This design was run with modified .lib files in place of the original ASAP7 PDK's. Gate delays, capacitances and power were changed (see the excerpt below), so these are not the results of the original ASAP7. The PDK's .lef, .gds and wire RC files are unchanged.

===== config.mk =====
export PLATFORM = asap7
export DESIGN_NAME = bus_master_if
export DESIGN_NICKNAME = d
export VERILOG_FILES = /design/src/rtl/bus_master_if.sv
export SDC_FILE = /design/constraint.sdc
export NUM_CORES = 1
export LEC_CHECK = 0
export BC_NLDM_LIB_FILES = /design/modified/asap7sc7p5t_AO_RVT_FF_nldm_211120.lib /design/modified/asap7sc7p5t_INVBUF_RVT_FF_nldm_220122.lib /design/modified/asap7sc7p5t_OA_RVT_FF_nldm_211120.lib /design/modified/asap7sc7p5t_SIMPLE_RVT_FF_nldm_211120.lib /design/modified/asap7sc7p5t_SEQ_RVT_FF_nldm_220123.lib
export BUFFER_PORTS_ARGS = -buffer_cell BUFx3_ASAP7_75t_R
export CORE_AREA = 0.8 0.8 8.5 8.7
export CORNER = BC
export CTS_BUF_LIST = BUFx2_ASAP7_75t_R
export DETAILED_ROUTE_END_ITERATION = 10
export DIE_AREA = 0 0 9.3 9.5
export PLACE_DENSITY = 0.72
export SYNTH_ARGS = -nofsm -noshare
export SYNTH_HDL_FRONTEND = slang
export SYNTH_SLANG_ARGS = --single-unit

===== constraint.sdc =====
# times in ps, capacitances in fF
create_clock -name clk -period 460 [get_ports clk]
set_input_delay 46 -clock clk [delete_from_list [all_inputs] [get_ports clk]]
set_output_delay 46 -clock clk [all_outputs]
set_load 1 [all_outputs]

===== src/rtl/bus_master_if.sv =====
// Requester side of the two-master bus: takes one burst command, runs the request/grant
// handshake, drives the beats with valid/ack and releases the bus so priority can rotate.
module bus_master_if #(
  parameter int unsigned ADDR_W      = 8,
  parameter int unsigned DATA_W      = 8,
  parameter int unsigned LEN_W       = 2,
  parameter int unsigned ACK_TIMEOUT = 15
) (
  input  logic              clk,
  input  logic              rst_n,
  input  logic              cmd_valid,
  output logic              cmd_ready,
  input  logic              cmd_we,
  input  logic [ADDR_W-1:0] cmd_addr,
  input  logic [LEN_W-1:0]  cmd_len,
  input  logic [DATA_W-1:0] wdata,
  input  logic              wdata_valid,
  output logic              wdata_ready,
  output logic [DATA_W-1:0] rd_data,
  output logic              rd_valid,
  output logic              done,
  output logic              err,
  output logic              request,
  input  logic              grant,
  output logic              bus_valid,
  output logic              bus_we,
  output logic [ADDR_W-1:0] bus_addr,
  output logic [DATA_W-1:0] bus_wdata,
  input  logic [DATA_W-1:0] bus_rdata,
  input  logic              bus_ack
);

  localparam int unsigned TimerW = $clog2(ACK_TIMEOUT + 1);

  typedef enum logic [1:0] {StIdle, StReq, StXfer, StRelease} state_e;

  state_e              state_q;
  logic                we_q;
  logic [ADDR_W-1:0]   base_q;
  logic [LEN_W-1:0]    len_q;
  logic [LEN_W-1:0]    beat_q;
  logic [TimerW-1:0]   timer_q;
  logic [DATA_W-1:0]   rd_data_q;
  logic                request_q;
  logic                rd_valid_q;
  logic                done_q;
  logic                err_q;

  logic                in_xfer;
  logic                beat_ok;

  assign in_xfer     = (state_q == StXfer);
  // A write beat is only offered once its data is present; losing grant kills valid at once.
  assign bus_valid   = in_xfer & grant & (~we_q | wdata_valid);
  assign beat_ok     = bus_valid & bus_ack;
  assign bus_we      = we_q;
  assign bus_addr    = base_q + ADDR_W'(beat_q);
  assign bus_wdata   = in_xfer ? wdata : '0;
  assign wdata_ready = beat_ok & we_q;
  assign cmd_ready   = (state_q == StIdle);
  assign request     = request_q;
  assign rd_data     = rd_data_q;
  assign rd_valid    = rd_valid_q;
  assign done        = done_q;
  assign err         = err_q;

  always_ff @(posedge clk or negedge rst_n) begin
    if (!rst_n) begin
      state_q    <= StIdle;
      we_q       <= 1'b0;
      base_q     <= '0;
      len_q      <= '0;
      beat_q     <= '0;
      timer_q    <= '0;
      rd_data_q  <= '0;
      request_q  <= 1'b0;
      rd_valid_q <= 1'b0;
      done_q     <= 1'b0;
      err_q      <= 1'b0;
    end else begin
      rd_valid_q <= 1'b0;
      done_q     <= 1'b0;
      err_q      <= 1'b0;
      unique case (state_q)
        StIdle: begin
          if (cmd_valid) begin
            we_q      <= cmd_we;
            base_q    <= cmd_addr;
            len_q     <= cmd_len;
            beat_q    <= '0;
            timer_q   <= '0;
            request_q <= 1'b1;
            state_q   <= StReq;
          end
        end
        StReq: begin
          if (grant) state_q <= StXfer;
        end
        StXfer: begin
          if (!grant) begin
            // Beat and timer are kept so the burst resumes where it stopped.
            state_q <= StReq;
          end else if (beat_ok) begin
            timer_q <= '0;
            if (!we_q) begin
              rd_data_q  <= bus_rdata;
              rd_valid_q <= 1'b1;
            end
            if (beat_q == len_q) begin
              done_q    <= 1'b1;
              request_q <= 1'b0;
              state_q   <= StRelease;
            end else begin
              beat_q <= beat_q + LEN_W'(1);
            end
          end else if (bus_valid) begin
            if (timer_q == TimerW'(ACK_TIMEOUT - 1)) begin
              done_q    <= 1'b1;
              err_q     <= 1'b1;
              request_q <= 1'b0;
              state_q   <= StRelease;
            end else begin
              timer_q <= timer_q + TimerW'(1);
            end
          end
        end
        StRelease: begin
          if (!grant) state_q <= StIdle;
        end
        default: state_q <= StIdle;
      endcase
    end
  end

endmodule

===== asap7_excerpts/config.mk =====
# Some lines of asap7/config.mk
# A value set with ?= is a default, which the design's own settings replace.
export DONT_USE_CELLS          = *x1p*_ASAP7* *xp*_ASAP7*
export DONT_USE_CELLS          += SDF* ICG*
export MIN_ROUTING_LAYER       ?= M2
export MIN_CLK_ROUTING_LAYER   ?= M4
export MAX_ROUTING_LAYER       ?= M7

===== asap7_excerpts/tech.lef =====
# Some lines of asap7/lef/asap7_tech_1x_201209.lef
LAYER M2
  TYPE ROUTING ;
  DIRECTION HORIZONTAL ;
  WIDTH 0.018 ;
  PITCH 0.045 0.036 ;
END M2
LAYER M3
  TYPE ROUTING ;
  DIRECTION VERTICAL ;
  PITCH 0.036 ;
  WIDTH 0.018 ;
END M3
LAYER M4
  TYPE ROUTING ;
  DIRECTION HORIZONTAL ;
  PITCH 0.048 ;
  WIDTH 0.024 ;
END M4
LAYER M5
  TYPE ROUTING ;
  DIRECTION VERTICAL ;
  PITCH 0.048 ;
  WIDTH 0.024 ;
END M5
LAYER M6
  TYPE ROUTING ;
  DIRECTION HORIZONTAL ;
  PITCH 0.064 ;
  WIDTH 0.032 ;
END M6
LAYER M7
  TYPE ROUTING ;
  DIRECTION VERTICAL ;
  PITCH 0.064 ;
  WIDTH 0.032 ;
  TYPE ROUTING ;
  DIRECTION VERTICAL ;
END M7
# Some lines of asap7/lef/asap7sc7p5t_28_R_1x_220121a.lef
SITE asap7sc7p5t
  CLASS CORE ;
  SIZE 0.054 BY 0.270 ;
END asap7sc7p5t

===== asap7_excerpts/setRC.tcl =====
# Some lines of asap7/setRC.tcl
# Resistance in kohm and capacitance in fF, per um of wire. Final timing uses extracted values instead.
set_layer_rc -layer M2 -resistance 4.62311E-02 -capacitance 1.84542E-01
set_layer_rc -layer M3 -resistance 3.63251E-02 -capacitance 1.53955E-01
set_layer_rc -layer M4 -resistance 2.03083E-02 -capacitance 1.89434E-01
set_layer_rc -layer M5 -resistance 1.93005E-02 -capacitance 1.71593E-01
set_layer_rc -layer M6 -resistance 1.18619E-02 -capacitance 1.76146E-01
set_layer_rc -layer M7 -resistance 1.25311E-02 -capacitance 1.47030E-01
set_wire_rc -signal -resistance 3.23151E-02 -capacitance 1.73323E-01
set_wire_rc -clock -resistance 5.13971E-02 -capacitance 1.44549E-01

===== asap7_excerpts/modified/cells.lib =====
/* modified .lib: these are not the original PDK's values */
/* Excerpt of the modified library that the flow read. It holds, for a selection of cell families,
   the type with the most instances after synthesis of the first run. Some cells of the worst setup
   path after synthesis of the first run are included. Delay tables are given for some arcs of that
   path, cut to the rows and columns near its slews and loads. Of an arc's conditions, only those
   that set its delay on the path are kept. The other tables are samples, cut to their first index
   points. Units and nominal conditions, the same in each file, are given once. Other cells,
   attributes and tables are omitted. */
/* /design/modified/asap7sc7p5t_AO_RVT_FF_nldm_211120.lib (modified) */
library (asap7sc7p5t_AO_RVT_FF_nldm_211120) {
  delay_model : table_lookup;
  capacitive_load_unit (1,ff);
  leakage_power_unit : "1pW";
  time_unit : "1ps";
  voltage_unit : "1V";
  input_threshold_pct_fall : 50;
  input_threshold_pct_rise : 50;
  nom_voltage : 0.77;
  output_threshold_pct_fall : 50;
  output_threshold_pct_rise : 50;
  slew_lower_threshold_pct_fall : 10;
  slew_lower_threshold_pct_rise : 10;
  slew_upper_threshold_pct_fall : 90;
  slew_upper_threshold_pct_rise : 90;
  lu_table_template (delay_template_7x7_x1) {
    variable_1 : input_net_transition;
    variable_2 : total_output_net_capacitance;
  }
  cell (AO21x1_ASAP7_75t_R) {
    area : 0.08748;
    leakage_power () {
      value : 59.871;
    }
    pin (Y) {
      direction : output;
      function : "(A1 * A2) + (B)";
      timing () {
        related_pin : "A1";
        timing_sense : positive_unate;
        timing_type : combinational;
        cell_rise (delay_template_7x7_x1) {
          index_1 ("5, 10");
          index_2 ("0.72, 1.44");
          values ( \
            "10.5827, 12.535", \
            "11.3363, 13.2917" \
          );
        }
      }
    }
    pin (A1) {
      direction : input;
      capacitance : 0.613808;
    }
    pin (A2) {
      direction : input;
      capacitance : 0.627831;
    }
    pin (B) {
      direction : input;
      capacitance : 0.628118;
    }
  }
}
/* /design/modified/asap7sc7p5t_INVBUF_RVT_FF_nldm_220122.lib (modified) */
library (asap7sc7p5t_INVBUF_RVT_FF_nldm_211120) {
  lu_table_template (delay_template_7x7_x1) {
    variable_1 : input_net_transition;
    variable_2 : total_output_net_capacitance;
  }
  cell (BUFx2_ASAP7_75t_R) {
    area : 0.0729;
    leakage_power () {
      value : 43.4893;
    }
    pin (Y) {
      direction : output;
      function : "A";
    }
    pin (A) {
      direction : input;
      capacitance : 0.784777;
    }
  }
  cell (BUFx6f_ASAP7_75t_R) {
    area : 0.1458;
    pin (Y) {
      direction : output;
      function : "A";
      timing () {
        related_pin : "A";
        timing_sense : positive_unate;
        timing_type : combinational;
        cell_fall (delay_template_7x7_x1) {
          index_1 ("5, 10, 20");
          index_2 ("2.88, 5.76, 11.52, 23.04");
          values ( \
            "8.39671, 9.57096, 11.5443, 15.0448", \
            "9.62287, 10.7886, 12.7764, 16.2699", \
            "11.8372, 13.021, 14.9724, 18.464" \
          );
        }
      }
    }
    pin (A) {
      direction : input;
      capacitance : 1.8131;
    }
  }
  cell (INVx1_ASAP7_75t_R) {
    area : 0.04374;
    leakage_power () {
      value : 14.3511;
    }
    pin (Y) {
      direction : output;
      function : "!A";
      timing () {
        related_pin : "A";
        timing_sense : negative_unate;
        timing_type : combinational;
        cell_rise (delay_template_7x7_x1) {
          index_1 ("5, 10");
          index_2 ("0.72, 1.44");
          values ( \
            "3.14032, 4.33438", \
            "4.03397, 5.35117" \
          );
        }
      }
    }
    pin (A) {
      direction : input;
      capacitance : 0.772599;
    }
  }
}
/* /design/modified/asap7sc7p5t_OA_RVT_FF_nldm_211120.lib (modified) */
library (asap7sc7p5t_OA_RVT_FF_nldm_211120) {
  lu_table_template (delay_template_7x7_x1) {
    variable_1 : input_net_transition;
    variable_2 : total_output_net_capacitance;
  }
  cell (OAI22x1_ASAP7_75t_R) {
    area : 0.1458;
    leakage_power () {
      value : 68.4445;
    }
    pin (Y) {
      direction : output;
      function : "(!A1 * !A2) + (!B1 * !B2)";
      timing () {
        related_pin : "A1";
        timing_sense : negative_unate;
        timing_type : combinational;
        cell_rise (delay_template_7x7_x1) {
          index_1 ("5, 10");
          index_2 ("0.72, 1.44");
          values ( \
            "4.22637, 5.35568", \
            "4.85051, 5.97651" \
          );
        }
      }
    }
    pin (A1) {
      direction : input;
      capacitance : 1.16171;
    }
    pin (A2) {
      direction : input;
      capacitance : 1.29513;
    }
    pin (B1) {
      direction : input;
      capacitance : 1.07126;
    }
    pin (B2) {
      direction : input;
      capacitance : 1.21178;
    }
  }
}
/* /design/modified/asap7sc7p5t_SIMPLE_RVT_FF_nldm_211120.lib (modified) */
library (asap7sc7p5t_SIMPLE_RVT_FF_nldm_250407) {
  lu_table_template (delay_template_7x7) {
    variable_1 : input_net_transition;
    variable_2 : total_output_net_capacitance;
  }
  power_lut_template (power_template_7x7) {
    variable_1 : input_transition_time;
    variable_2 : total_output_net_capacitance;
  }
  cell (AND2x2_ASAP7_75t_R) {
    area : 0.08748;
    cell_leakage_power : 42.0392;
    leakage_power () {
      value : 42.0392;
    }
    pin (Y) {
      direction : output;
      function : "(A * B)";
      timing () {
        related_pin : "A";
        timing_sense : positive_unate;
        timing_type : combinational;
        cell_rise (delay_template_7x7) {
          index_1 ("5, 10");
          index_2 ("1.44, 2.88");
          values ( \
            "10.5551, 12.3624", \
            "11.2596, 13.0652" \
          );
        }
      }
      internal_power () {
        related_pin : "B";
        rise_power (power_template_7x7) {
          index_1 ("5, 10");
          index_2 ("1.44, 2.88, 5.76");
          values ( \
            "0.352259, 0.364022, 0.375345", \
            "0.346933, 0.357215, 0.369683" \
          );
        }
      }
    }
    pin (A) {
      direction : input;
      capacitance : 0.689943;
    }
    pin (B) {
      direction : input;
      capacitance : 0.703953;
    }
  }
  cell (FAx1_ASAP7_75t_R) {
    area : 0.20412;
    cell_leakage_power : 77.0779;
    leakage_power () {
      value : 77.0779;
    }
    pin (CON) {
      direction : output;
      function : "(!A * !B) + (!A * !CI) + (!B * !CI)";
      timing () {
        related_pin : "CI";
        timing_sense : negative_unate;
        timing_type : combinational;
        when : "(A * !B)";
        cell_fall (delay_template_7x7) {
          index_1 ("5, 10");
          index_2 ("2.88, 5.76, 11.52");
          values ( \
            "15.983, 25.3884, 44.1098", \
            "17.184, 26.609, 45.3446" \
          );
        }
      }
    }
    pin (SN) {
      direction : output;
      function : "(A * B * !CI) + (A * !B * CI) + (!A * B * CI) + (!A * !B * !CI)";
    }
    pin (A) {
      direction : input;
      capacitance : 2.04328;
    }
    pin (B) {
      direction : input;
      capacitance : 2.24198;
    }
    pin (CI) {
      direction : input;
      capacitance : 1.65129;
    }
  }
  cell (NAND2x1_ASAP7_75t_R) {
    area : 0.08748;
    cell_leakage_power : 43.0835;
    leakage_power () {
      value : 43.0835;
    }
    pin (Y) {
      direction : output;
      function : "(!A) + (!B)";
      timing () {
        related_pin : "A";
        timing_sense : negative_unate;
        timing_type : combinational;
        cell_rise (delay_template_7x7) {
          index_1 ("5, 10, 20");
          index_2 ("0.72, 1.44, 2.88");
          values ( \
            "5.73866, 7.22033, 10.1005", \
            "6.95155, 8.44207, 11.3418", \
            "9.09778, 10.8713, 13.8854" \
          );
        }
      }
    }
    pin (A) {
      direction : input;
      capacitance : 1.54294;
    }
    pin (B) {
      direction : input;
      capacitance : 1.54519;
    }
  }
  cell (NOR2x1_ASAP7_75t_R) {
    area : 0.08748;
    cell_leakage_power : 38.0745;
    leakage_power () {
      value : 38.0745;
    }
    pin (Y) {
      direction : output;
      function : "(!A * !B)";
      timing () {
        related_pin : "B";
        timing_sense : negative_unate;
        timing_type : combinational;
        cell_rise (delay_template_7x7) {
          index_1 ("5, 10, 20");
          index_2 ("1.44, 2.88");
          values ( \
            "4.36446, 6.44606", \
            "5.18656, 7.28514", \
            "6.54638, 9.00262" \
          );
        }
      }
      internal_power () {
        related_pin : "B";
        rise_power (power_template_7x7) {
          index_1 ("5, 10, 20");
          index_2 ("0.72, 1.44, 2.88");
          values ( \
            "0.308872, 0.31601, 0.321751", \
            "0.300936, 0.306855, 0.314656", \
            "0.299533, 0.302537, 0.307512" \
          );
        }
      }
    }
    pin (A) {
      direction : input;
      capacitance : 1.60148;
    }
    pin (B) {
      direction : input;
      capacitance : 1.62316;
    }
  }
  cell (OR3x1_ASAP7_75t_R) {
    area : 0.08748;
    cell_leakage_power : 34.2191;
    leakage_power () {
      value : 34.2191;
    }
    pin (Y) {
      direction : output;
      function : "(A) + (B) + (C)";
      timing () {
        related_pin : "C";
        timing_sense : positive_unate;
        timing_type : combinational;
        cell_fall (delay_template_7x7) {
          index_1 ("10, 20, 40");
          index_2 ("2.88, 5.76");
          values ( \
            "24.162, 30.6621", \
            "25.6517, 32.1575", \
            "28.0791, 34.6768" \
          );
        }
      }
    }
    pin (A) {
      direction : input;
      capacitance : 0.954395;
    }
    pin (B) {
      direction : input;
      capacitance : 0.895253;
    }
    pin (C) {
      direction : input;
      capacitance : 0.943551;
    }
  }
  cell (TIEHIx1_ASAP7_75t_R) {
    area : 0.04374;
    cell_leakage_power : 0.553501;
    leakage_power () {
      value : 0.553501;
    }
    pin (H) {
      direction : output;
      function : "1";
    }
  }
  cell (XNOR2x2_ASAP7_75t_R) {
    area : 0.16038;
    cell_leakage_power : 75.6389;
    leakage_power () {
      value : 75.6389;
    }
    pin (Y) {
      direction : output;
      function : "(A * B) + (!A * !B)";
      timing () {
        related_pin : "B";
        timing_sense : negative_unate;
        timing_type : combinational;
        when : "!A";
        cell_fall (delay_template_7x7) {
          index_1 ("5, 10");
          index_2 ("1.44, 2.88, 5.76");
          values ( \
            "18.42, 20.366, 23.5543", \
            "19.3201, 21.2623, 24.4501" \
          );
        }
      }
    }
    pin (A) {
      direction : input;
      capacitance : 1.55843;
    }
    pin (B) {
      direction : input;
      capacitance : 1.46065;
    }
  }
}
/* /design/modified/asap7sc7p5t_SEQ_RVT_FF_nldm_220123.lib (modified) */
library (asap7sc7p5t_SEQ_RVT_FF_nldm_220123) {
  lu_table_template (delay_template_7x7) {
    variable_1 : input_net_transition;
    variable_2 : total_output_net_capacitance;
  }
  power_lut_template (passive_power_template_7x1) {
    variable_1 : input_transition_time;
  }
  cell (DFFASRHQNx1_ASAP7_75t_R) {
    area : 0.37908;
    leakage_power () {
      value : 112.496;
    }
    pin (QN) {
      direction : output;
      function : "IQN";
      timing () {
        related_pin : "CLK";
        timing_sense : non_unate;
        timing_type : rising_edge;
        cell_fall (delay_template_7x7) {
          index_1 ("5, 10, 20");
          index_2 ("1.44, 2.88, 5.76");
          values ( \
            "28.3085, 32.7296, 39.4729", \
            "29.3845, 33.8061, 40.5474", \
            "31.3417, 35.7694, 42.511" \
          );
        }
      }
    }
    pin (CLK) {
      direction : input;
      capacitance : 0.72957;
      internal_power () {
        when : "(!D * !RESETN * !SETN * !QN)";
        rise_power (passive_power_template_7x1) {
          index_1 ("5, 10");
          values ( \
            "0.311085, 0.306584" \
          );
        }
      }
    }
    pin (D) {
      direction : input;
      capacitance : 0.903972;
    }
    pin (RESETN) {
      direction : input;
      capacitance : 1.16422;
    }
    pin (SETN) {
      direction : input;
      capacitance : 1.68847;
    }
    ff (IQN,IQNN) {
      clear : "!SETN";
      clocked_on : "CLK";
      next_state : "!D";
      preset : "!RESETN";
    }
  }
}

The following results are with the modified .lib, not the original.
Word-level counts from Yosys, hierarchy flattened
Index checks and enable logic that the tools add are counted.
- bits in registers: 31
- bits in latches: 0
- memory bits (writable): 0
- ROM bits: 0
- bits of input ports: 33
- output and inout bits: 32
- word-level logic and storage cells: 87
- memories: 0
- add/sub/neg operators: 3
- multipliers: 0
- div/mod/pow operators: 0
- $lt $le $gt $ge: 0
- equal/unequal tests: 18
- shifts and indexed selects: 0
- multiplexer cells: 41
- bitwise gates (word level): 6
- reduce and logical (&&, ||, !) cells: 8
- operators with widths (operator ; count):
    2-to-1 mux 2 bit ; 12
    2-to-1 mux 4 bit ; 5
    2-to-1 mux 1 bit ; 19
    AND reduction 6 bit ; 2
    inequality test 2 bit, second input constant ; 5
    AND reduction 5 bit ; 2
    adder 8 x 2 -> 8 bit ; 1
    2-to-1 mux 8 bit ; 1
    inequality test 4 x 3 -> 1 bit, second input constant ; 2
    one-hot mux 2 bit (4 select lines) ; 1
    one-hot mux 4 bit (2 select lines) ; 1
    inequality test 3 x 2 -> 1 bit, second input constant ; 2
    adder 4 x 1 -> 4 bit, second input constant ; 1
    AND 1 bit ; 4
    == test 2 bit, second input constant ; 2
    == test 4 bit, second input constant ; 1
    inequality test 4 x 2 -> 1 bit, second input constant ; 1
    one-hot mux 2 bit (2 select lines) ; 1
    AND reduction 4 bit ; 1
    inequality test 3 x 1 -> 1 bit, second input constant ; 1
    inequality test 3 bit, second input constant ; 1
    adder 2 x 1 -> 2 bit, second input constant ; 1
    == test 2 x 1 -> 1 bit, second input constant ; 1
    == test 2 bit ; 1
    7 further kinds ; 7

Depth between registers and ports, before layout
Gate-level depths: netlist of the first run.
- word-level depth: 7
- gate-level depth with buffers: 7
- mapped depth without buffers: 6

Worst setup path before layout of the first run
No wires, ideal clock.
- kind: register to output
- start: register beat_q[0]
- end: output bus_addr[7]
- arrival time: 149.3 ps
- required time: 414.0 ps
- slack: 264.7 ps
- cell stages (with the launch flop): 8
- buffers on the path: 1
- path through: DFFASRHQNx1 -> BUFx6f -> NOR2x1 -> FAx1 -> OR3x1 -> OR3x1 -> NOR2x1 -> XNOR2x2
- longest elaborated chain between the ends: 1
- RTL lines (what ; RTL line ; source):
    from (decl) ; 41 ; logic [LEN_W-1:0] beat_q;
    from (signal assigned) ; 114 ; beat_q <= beat_q + LEN_W'(1);
    adder 8 x 2 -> 8 bit ; 57 ; assign bus_addr = base_q + ADDR_W'(beat_q);
    to (decl) ; 27 ; output logic [ADDR_W-1:0] bus_addr,
Every way passes these cells.

Worst setup path in the final report of the first run
Ends and elaborated chain as after synthesis.

The excerpt's cells in the synthesized netlist of the first run
- instances and area (library cell ; count ; area of all instances (µm²)):
    DFFASRHQNx1 ; 31 ; 11.751
    INVx1 ; 24 ; 1.050
    NOR2x1 ; 17 ; 1.487
    AND2x2 ; 15 ; 1.312
    AO21x1 ; 14 ; 1.225
    OR3x1 ; 6 ; 0.525
    XNOR2x2 ; 5 ; 0.802
    BUFx2 ; 5 ; 0.364
    OAI22x1 ; 3 ; 0.437
    NAND2x1 ; 3 ; 0.262
    BUFx6f ; 2 ; 0.292
    FAx1 ; 1 ; 0.204
    TIEHIx1 ; 1 ; 0.044
    types not in the excerpt (20) ; 56 ; 6.167
    all cells ; 183 ; 25.923

Cell delays on the worst setup path before layout of the first run
No wires, ideal clock.
- kind: register to output
- launch clock arrival: 0.0 ps
- arc by arc (library cell ; timing arc ; edge in and out ; input slew (ps) ; load (fF) ; cell delay (ps)):
    DFFASRHQNx1 ; CLK to QN ; rise to fall ; 0.0 ; 1.81 ; 28.4
    BUFx6f ; A to Y ; fall to fall ; 14.7 ; 8.89 ; 12.9
    NOR2x1 ; B to Y ; fall to rise ; 8.0 ; 1.65 ; 5.2
    FAx1 ; CI to CON ; rise to fall ; 8.5 ; 3.52 ; 18.9
    OR3x1 ; B to Y ; fall to fall ; 33.6 ; 4.79 ; 32.4
    OR3x1 ; C to Y ; fall to fall ; 24.9 ; 3.17 ; 26.9
    NOR2x1 ; B to Y ; fall to rise ; 18.1 ; 1.46 ; 6.3
    XNOR2x2 ; B to Y ; rise to fall ; 8.1 ; 1.00 ; 18.4
- arrival time: 149.3 ps
- required time: 414.0 ps
- slack: 264.7 ps

The following results are with the modified .lib, not the original.
==> impl_results.md, run 1 <==
* Nets@finish at 308
* Netlist cell types at 33
* Drt pass-1 iters at 2
* Slew margin rel. at 57.9%
* Fin crit period at 252 ps
* Synth Instances at 183
* Worst reg-to-reg path cell count at 3
* Final setup margin at 208 ps
* Flops & latches, synth at 31
* Slowest stage delay, CP at 49 ps
* Clk sinks at 31
* H-tree depth at 2
* Initial drt markers at 48
* Reg2Reg Capture Point: base_q[1]$_DFFE_PN0P_
* R2R Setup Slk at 284 ps
* Crit path cell chain: NOR2x1 > FAx1 > OR3x1 > OR3x1 > NOR2x1 > XNOR2x2 > BUFx3
* Worst Setup Start Kind: flip-flop
* Cts bufs inserted at 5
* Peak supply drop at 0.00234 V
* Leak at 0.00972 µW
* Commonest non-fill, non-tap cell in the layout: BUFx3
* Post-Syn Area at 25.9 µm²
* Core area at 60.0 µm²
* Setup TNS Final at 0 ps
* Final Hold Vio Count at 0
* Area post-placement at 33.6 µm²
* Fill cells at 330
* Minimum hold slack at 21.6 ps
* FF/Latch Area at 11.8 µm²
* Crit path kind: reg -> out
* Share of cells above drive strength 1 at 41.5%
* Syn avg cell area at 0.142 µm²
* GP Congestion at 0.534
* Place WS at 242 ps
* Hold-fix buffers, CTS at 0
* WL/cell at 1.45 µm
* Row count at 29
* Grt ovf at 0
* Top FF cell, synth: DFFASRHQNx1
* Critical Path RT at 414 ps
* Io pins at 65
* Die area at 88.4 µm²
* Area occupied by multi-input gates at 12.0 µm²
* Critical Path Source: beat_q[0]$_DFFE_PN0P_
* Largest net degree at the start of global routing at 32
* Capture point of the worst path: bus_addr[7]
* Post-Route Skew at 2.86 ps
* Vias at 1,919
* Final setup vio count at 0
* Reg clk slew, reported paths at 22 ps
* Min-delay worst type: in -> reg
* Clk Latency, worst-skew pair at 30 ps
* Final antenna-violating net count at 0
* WP data arrival at 206 ps
* Crit path max fanout at 6
* Final WL at 483 µm
* Die height at 9.50 µm
* Worst slew pin tran at 135 ps
* Post-DP HPWL at 372 µm
* Resized Gates After CTS at 0
* Finished Core Util at 56.9%
* Post-synthesis sequential area ratio at 45.3%
* First-pass GRT wire length at 804 µm
* CTS tree: done
* Commonest cells after routing, fill and taps aside: BUFx3 (64), DFFASRHQNx1 (31), TIEHIx1 (31), INVx1 (25), NOR2x1 (17)
* Ys async rst share at 100%
* Clock tree buffer depth at 2
* Post-CTS Setup Bufs at 0
* RSZ-0062 raised after global routing: no
* Via-to-Cell Ratio at 5.76
* Area Growth Syn to Fin at 31.9%
* Syn. warnings at 1
* # port buffers at 64
* Final Slew Violations at 0
* Max_cap viols at 0
* Ant diodes at 0
* Peak Freq at 3960 MHz
* Power per cell area at 13,600 mW/mm²
* Worst r2r src: state_q[0]$_DFFE_PN0P_
* Fin area at 34.2 µm²
* Tcrit/Tclk final at 54.9%
* Vias in the first global route at 1,824
* Critical-path top delay cell: DFFASRHQNx1
* Outcome: completed
* Drc violations at 0
* Cell at the root of the clock tree: BUFx2
* Global Route Usage Sum at 7.08%
* Initial Util at 43.2%
* Critical path capture point type: output port
* Die X at 9.30 µm
worst max-delay path: cells and delay by family, from the launching register on:
kind                     cells  cell delay (ps)
XOR/XNOR                     1               19
flip-flops                   1               49
buffers and inverters        1                9
adder cells (fa/ha/maj)      1               21
AND/OR/NAND/NOR              4               77
cell usage after synthesis (2+ instances only):
cell type    instances  area, µm²
AND4x1               3      0.306
OAI22x1              3      0.437
AND5x1               2      0.233
AND2x2              15       1.31
XNOR2x2              5      0.802
NOR2x1              17       1.49
NAND2x1              3      0.262
BUFx6f               2      0.292
AO22x2               2      0.292
AO21x1              14       1.22
OR3x1                6      0.525
AO21x2               9      0.919
OA211x2              3      0.350
OR4x1                3      0.306
OAI21x1              3      0.350
BUFx2                5      0.365
BUFx3                3      0.262
DFFASRHQNx1         31       11.8
AND3x1              14       1.22
XOR2x2               4      0.642
INVx1               24       1.05
sequential cells by signal, summed over array words and instances, names as in the netlist:
| name | flops |
|---|---|
| timer_q | 4 |
| rd_data | 8 |
| len_q | 2 |
| done | 1 |
| state_q | 2 |
| base_q | 8 |
| bus_we | 1 |
| rd_valid | 1 |
| beat_q | 2 |
| err | 1 |
| request | 1 |
through the flow:
step	cells	power, µW
6_report	333	466
5_1_grt	333	488
4_1_cts	333	470
3_5_place_dp	325	411
3_3_place_gp	325	409
2_1_floorplan	213	350
how the worst min path moves through the flow:
stage                            endpoint  slack (ps)           startpoint  depth (start not counted)
floorplan             request$_DFFE_PN0P_          25  request$_DFFE_PN0P_                          1
global placement      request$_DFFE_PN0P_          26  request$_DFFE_PN0P_                          1
detailed placement    request$_DFFE_PN0P_          26  request$_DFFE_PN0P_                          1
CTS                 base_q[2]$_DFFE_PN0P_          21          cmd_addr[2]                          2
global route        base_q[2]$_DFFE_PN0P_          20          cmd_addr[2]                          2
finish              base_q[2]$_DFFE_PN0P_          22          cmd_addr[2]                          2
final cells by class:
type | count | area share (%)
clock buffer | 5 | 1.07
clock inverter | 3 | 0.640
inverter | 26 | 3.45
multi-input combinational | 115 | 35.2
sequential | 31 | 34.4
tap | 58 | 4.95
tie | 31 | 3.97
timing repair buffer | 64 | 16.4
cells by family (layout without fill, tap and decap cells):
family / count (synthesis) / in the layout / share of synthesized area, %
adders and majority gates: 1 / 1 / 0.787
other: 1 / 31 / 0.169
DFF: 31 / 31 / 45.3
and+or+nand+nor: 66 / 66 / 23.2
xor gates and xnor gates: 10 / 10 / 6.24
AOI/OAI and AO/OA: 38 / 38 / 16.1
buffers and inverters: 36 / 98 / 8.10
metal layers:
layer	track usage, %	up-vias	wire length [µm]
M4	3.17	42	45
M6	0	0	0
M2	14.8	1004	184
M1	-	750	-
M7	0	-	0
M5	3.22	0	32
M3	13.6	123	221
power breakdown:
| part | internal [µW] | switching (µW) |
|---|---|---|
| clock | 9.72 | 49.5 |
| sequential | 132 | 52.8 |
| combinational | 96.7 | 126 |
Note: power is estimated with default switching activity, not from simulation.
==> run 2, diff against run 1 <==
==> constraint.sdc (replaced) <==
# times in ps, capacitances in fF
create_clock -name clk -period 250 [get_ports clk]
set_input_delay 25 -clock clk [delete_from_list [all_inputs] [get_ports clk]]
set_output_delay 25 -clock clk [all_outputs]
set_load 1 [all_outputs]
The following results are with the modified .lib, not the original.
==> run 2 against run 1 <==
Die area unchanged; combinational power up 84%; largest cell class unchanged; clock power up 98%; critical path type unchanged.
==> impl_results.md, run 2 (synthesized netlist as in run 1, its figures left out) <==
* Die X at 9.30 µm
* Worst slew pin tran at 76.1 ps
* Critical-path top delay cell: DFFASRHQNx1
* Final Hold Vio Count at 0
* Clk sinks at 31
* Tcrit/Tclk final at 92.7%
* Global Route Usage Sum at 7.05%
* Family with the most delay on the worst path: simple AND/OR/NAND/NOR gates
* Post-DP HPWL at 377 µm
* Crit path cell chain: NOR2x1 > FAx1 > OR3x1 > OR3x1 > NOR2x1 > XNOR2x2 > BUFx3
* Largest net degree at the start of global routing at 32
* Total chip power at 867 µW
* Cell at the root of the clock tree: BUFx2
* H-tree depth at 2
* R2R Setup Slk at 79 ps
* GP Congestion at 0.535
* Commonest cells after routing, fill and taps aside: BUFx3 (65), DFFASRHQNx1 (31), TIEHIx1 (31), INVx1 (24), NOR2x1 (17)
* Peak supply drop at 0.00441 V
* Die area at 88.4 µm²
* Setup TNS Final at 0 ps
* Drc violations at 0
* First-pass GRT wire length at 804 µm
* WL/cell at 1.44 µm
* Clk Latency, worst-skew pair at 30 ps
* Slowest stage delay, CP at 49 ps
* # port buffers at 64
* Io pins at 65
* Critical path capture point type: output port
* Grt ovf at 0
* Hold-fix buffers, CTS at 1
* Vias at 1,899
* Power per cell area at 25,200 mW/mm²
* Outcome: completed
* Post-CTS Setup Bufs at 0
* Via-to-Cell Ratio at 5.67
* Fin crit period at 232 ps
* Minimum hold slack at 2.49 ps
* Final WL at 481 µm
* Resized Gates After CTS at 0
* Min-delay worst type: in -> async
* Slew margin rel. at 76.2%
* Area Growth Syn to Fin at 32.7%
* Ant diodes at 0
* Crit path max fanout at 6
* Leak at 0.00981 µW
* Commonest non-fill, non-tap cell in the layout: BUFx3
* Initial Util at 43.2%
* Finished Core Util at 57.3%
* Fill cells at 352
* Reg clk slew, reported paths at 23 ps
* Post-Route Skew at 2.91 ps
* CTS tree: done
* Drt pass-1 iters at 4
* Initial drt markers at 32
* Die height at 9.50 µm
* Crit path kind: reg -> out
* Core area at 60.0 µm²
* Nets@finish at 310
* WP data arrival at 207 ps
* Clock tree buffer depth at 2
* Cts bufs inserted at 5
* Worst Setup Start Kind: flip-flop
* Peak Freq at 4310 MHz
* Row count at 29
* Worst path bufs/invs at 1
* RSZ-0062 raised after global routing: no
* Final antenna-violating net count at 0
* Final Slew Violations at 0
* Max_cap viols at 0
* Final setup vio count at 0
* Vias in the first global route at 1,909
* Share of cells above drive strength 1 at 42.2%
* Critical Path RT at 225 ps
==> run 2: report_power, final <==
| part | internal [µW] | leakage [µW] | switching, µW | total, µW |
|---|---|---|---|---|
| logic | 178 | 0.00758 | 232 | 410 |
| clock network | 19.6 | 0.000202 | 97.9 | 117 |
| registers | 242 | 0.00203 | 97.5 | 340 |
| total | 439 | 0.00981 | 428 | 867 |
==> run 2: final timing paths <==
path	from	to	cells after the start
max in group asynchronous	rst_n	rd_data[1]$_DFFE_PN0P_	1
min reg2reg	request$_DFFE_PN0P_	request$_DFFE_PN0P_	1
max	beat_q[0]$_DFFE_PN0P_	bus_addr[7]	7
min	rst_n	timer_q[2]$_DFFE_PN0P_	1
min in group clk	cmd_addr[6]	base_q[6]$_DFFE_PN0P_	2
max reg2reg	state_q[0]$_DFFE_PN0P_	rd_data[1]$_DFFE_PN0P_	4
==> run 2: metrics by stage <==
stage | std cells | setup slack, ps | instance area [µm²]
3_5_place_dp | 326 | 53.3 | 33.7
4_1_cts | 335 | 18.5 | 34.4
5_1_grt | 335 | 12.6 | 34.4
6_report | 335 | 18.2 | 34.4
2_1_floorplan | 213 | 75.7 | 27.2
3_3_place_gp | 326 | 55.5 | 33.7
==> run 2: area by class of cell <==
cell class	count	area, µm²	share of cell area, %
well taps	58	1.69	4.92
clock inverters	3	0.277	0.805
flip-flops and latches	31	11.8	34.2
multi-input cells	115	12.0	35.0
repair buffers	66	5.76	16.7
clock buffers	5	0.365	1.06
inverters	26	1.18	3.43
tie cells	31	1.36	3.94
==> run 2: routing by layer <==
layer	global-route usage (%)	wire length, µm
M7	0	0
M6	0	0
M5	3.32	33
M4	3.13	39
M3	13.5	223
M2	14.8	184
==> run 2: worst register-to-register path, stage delays in order (launching register included) <==
cell	delay, ps
DFFASRHQNx1	58
INVx1	22
OR5x1	52
INVx3	14
AO21x2	17
==> run 3, diff against run 2 <==
--- a/config.mk
+++ b/config.mk
@@ -12,7 +12,10 @@
 export CTS_BUF_LIST = BUFx2_ASAP7_75t_R
 export DETAILED_ROUTE_END_ITERATION = 10
 export DIE_AREA = 0 0 9.3 9.5
+export GPL_ROUTABILITY_DRIVEN = 0
 export PLACE_DENSITY = 0.72
+export SETUP_SLACK_MARGIN = 50.0
+export SLEW_MARGIN = 0
 export SYNTH_ARGS = -nofsm -noshare
 export SYNTH_HDL_FRONTEND = slang
 export SYNTH_SLANG_ARGS = --single-unit
The following results are with the modified .lib, not the original.
==> run 3 against run 2 <==
Total power rose by 1.3%; largest power group unchanged; fmax increased by 16%; critical endpoint unchanged; non-clock buffer count up 6; highest routed layer unchanged; critical path type unchanged; wire length grew 2.9%.
==> impl_results.md, run 3 (synthesized netlist as in run 1, its figures left out) <==
* Fin area at 34.9 µm²
* Vias at 1,961
* Share of cells above drive strength 1 at 43.8%
* Peak Freq at 5000 MHz
* Initial drt markers at 41
* Crit path cell chain: NOR2x1 > FAx1 > OR3x2 > OR3x1 > NOR2x1 > XNOR2x2 > BUFx3
* Leak at 0.0102 µW
* Area Growth Syn to Fin at 34.8%
* Row count at 29
* M2 usage at 15.1%
* Outcome: completed
* Global Route Usage Sum at 7.18%
* Slew margin rel. at 76.4%
* Io pins at 65
* H-tree depth at 2
* Final Slew Violations at 0
* Slowest stage delay, CP at 36 ps
* Min-delay worst type: in -> async
* Ant diodes at 0
* CTS tree: done
* R2R Setup Slk at 78 ps
* Power per cell area at 25,100 mW/mm²
* Die area at 88.4 µm²
* FF/Latch Area at 11.8 µm²
* RSZ-0062 raised after global routing: yes
* Crit path kind: reg -> out
* Fill cells at 352
* Commonest non-fill, non-tap cell in the layout: BUFx3
* Critical Path RT at 225 ps
* Vias in the first global route at 1,949
* WL/cell at 1.45 µm
* Core area at 60.0 µm²
* Die X at 9.30 µm
* Critical-path top delay cell: DFFASRHQNx1
* Post-Route Skew at 2.90 ps
* Placed cell count at 326
* Critical path capture point type: output port
* Final std cells w/o fill at 341
* GRT busiest layer: M2
* Fin crit period at 200 ps
* Area post-placement at 33.7 µm²
* Drt pass-1 iters at 4
* Largest net degree at the start of global routing at 32
* # port buffers at 64
* M4 usage at 2.99%
* Final WL at 495 µm
* Nets@finish at 316
* Worst Setup Start Kind: flip-flop
* Max_cap viols at 0
* First-pass GRT wire length at 820 µm
* Worst slew pin tran at 75.4 ps
* Die height at 9.50 µm
* Clk sinks at 31
* Reg clk slew, reported paths at 23 ps
* Post-DP HPWL at 377 µm
* Crit path max fanout at 2
* Clk Latency, worst-skew pair at 30 ps
* Grt M3 use at 13.9%
* Setup TNS Final at 0 ps
* Cell at the root of the clock tree: BUFx2
* Final Hold Vio Count at 0
* Via-to-Cell Ratio at 5.75
* Cts bufs inserted at 5
* Place WS at 53.3 ps
* Drc violations at 0
* Commonest cells after routing, fill and taps aside: BUFx3 (71), DFFASRHQNx1 (31), TIEHIx1 (31), INVx1 (24), NOR2x1 (17)
* Clock tree buffer depth at 2
* Initial Util at 43.2%
* Final antenna-violating net count at 0
* Peak supply drop at 0.00411 V
* Final setup vio count at 0
* Area occupied by multi-input gates at 12.0 µm²
* CP most frequent cell: NOR2x1
* Grt ovf at 0
* Final setup margin at 50.2 ps
* Tcrit/Tclk final at 79.9%
* WP data arrival at 175 ps
-- run 3: what timing repair did --
item                       CTS  global route
setup buffers                5             1
hold endpoints to repair     1             0
hold buffers                 1             0
pin swaps                    3             0
setup endpoints to repair    3             1
resized for setup            1             0
-- run 3: worst max-delay path: cells and delay by family, from the launching register on --
kind / cells / cell delay, ps
buffers and inverters: 1 / 9
and+or+nand+nor: 4 / 65
adders and majority gates: 1 / 16
DFF: 1 / 36
xor gates and xnor gates: 1 / 19
-- run 3: area by class of cell --
class                           count  share of cell area (%)
Clock buffer                        5                    1.04
Clock inverter                      3                   0.793
Inverter                           26                    3.38
Multi-Input combinational cell    115                    34.5
Sequential cell                    31                    33.6
Tap cell                           58                    4.84
Tie cell                           31                    3.88
Timing Repair Buffer               72                    18.0
-- run 3: metrics by stage --
stage	hold WS, ps	total power (µW)	util [%]
after floorplan	13.2	645	-
after global placement	25.8	753	56.1
after detailed placement	26.4	756	56.1
after CTS	2.62	881	58.1
after global routing	1.50	916	58.2
final	2.55	879	58.2
-- run 3: path summary, 6_finish.rpt --
kind	cells past startpoint	start	end
max	7	base_q[0]$_DFFE_PN0P_	bus_addr[7]
min	1	rst_n	timer_q[2]$_DFFE_PN0P_
max reg2reg	4	state_q[0]$_DFFE_PN0P_	rd_data[1]$_DFFE_PN0P_
min reg2reg	1	request$_DFFE_PN0P_	request$_DFFE_PN0P_
max in group asynchronous	1	rst_n	rd_data[1]$_DFFE_PN0P_
min in group clk	2	cmd_addr[6]	base_q[6]$_DFFE_PN0P_
-- run 3: power breakdown --
part / switching (µW) / internal (µW)
sequential: 91.0 / 242
clock: 97.8 / 19.6
combinational: 244 / 184
-- run 3: metal layers --
metal / wire length [µm] / vias up
M1: - / 768
M2: 184 / 1033
M3: 233 / 117
M4: 44 / 43
M5: 33 / 0
M6: 0 / 0
M7: 0 / -
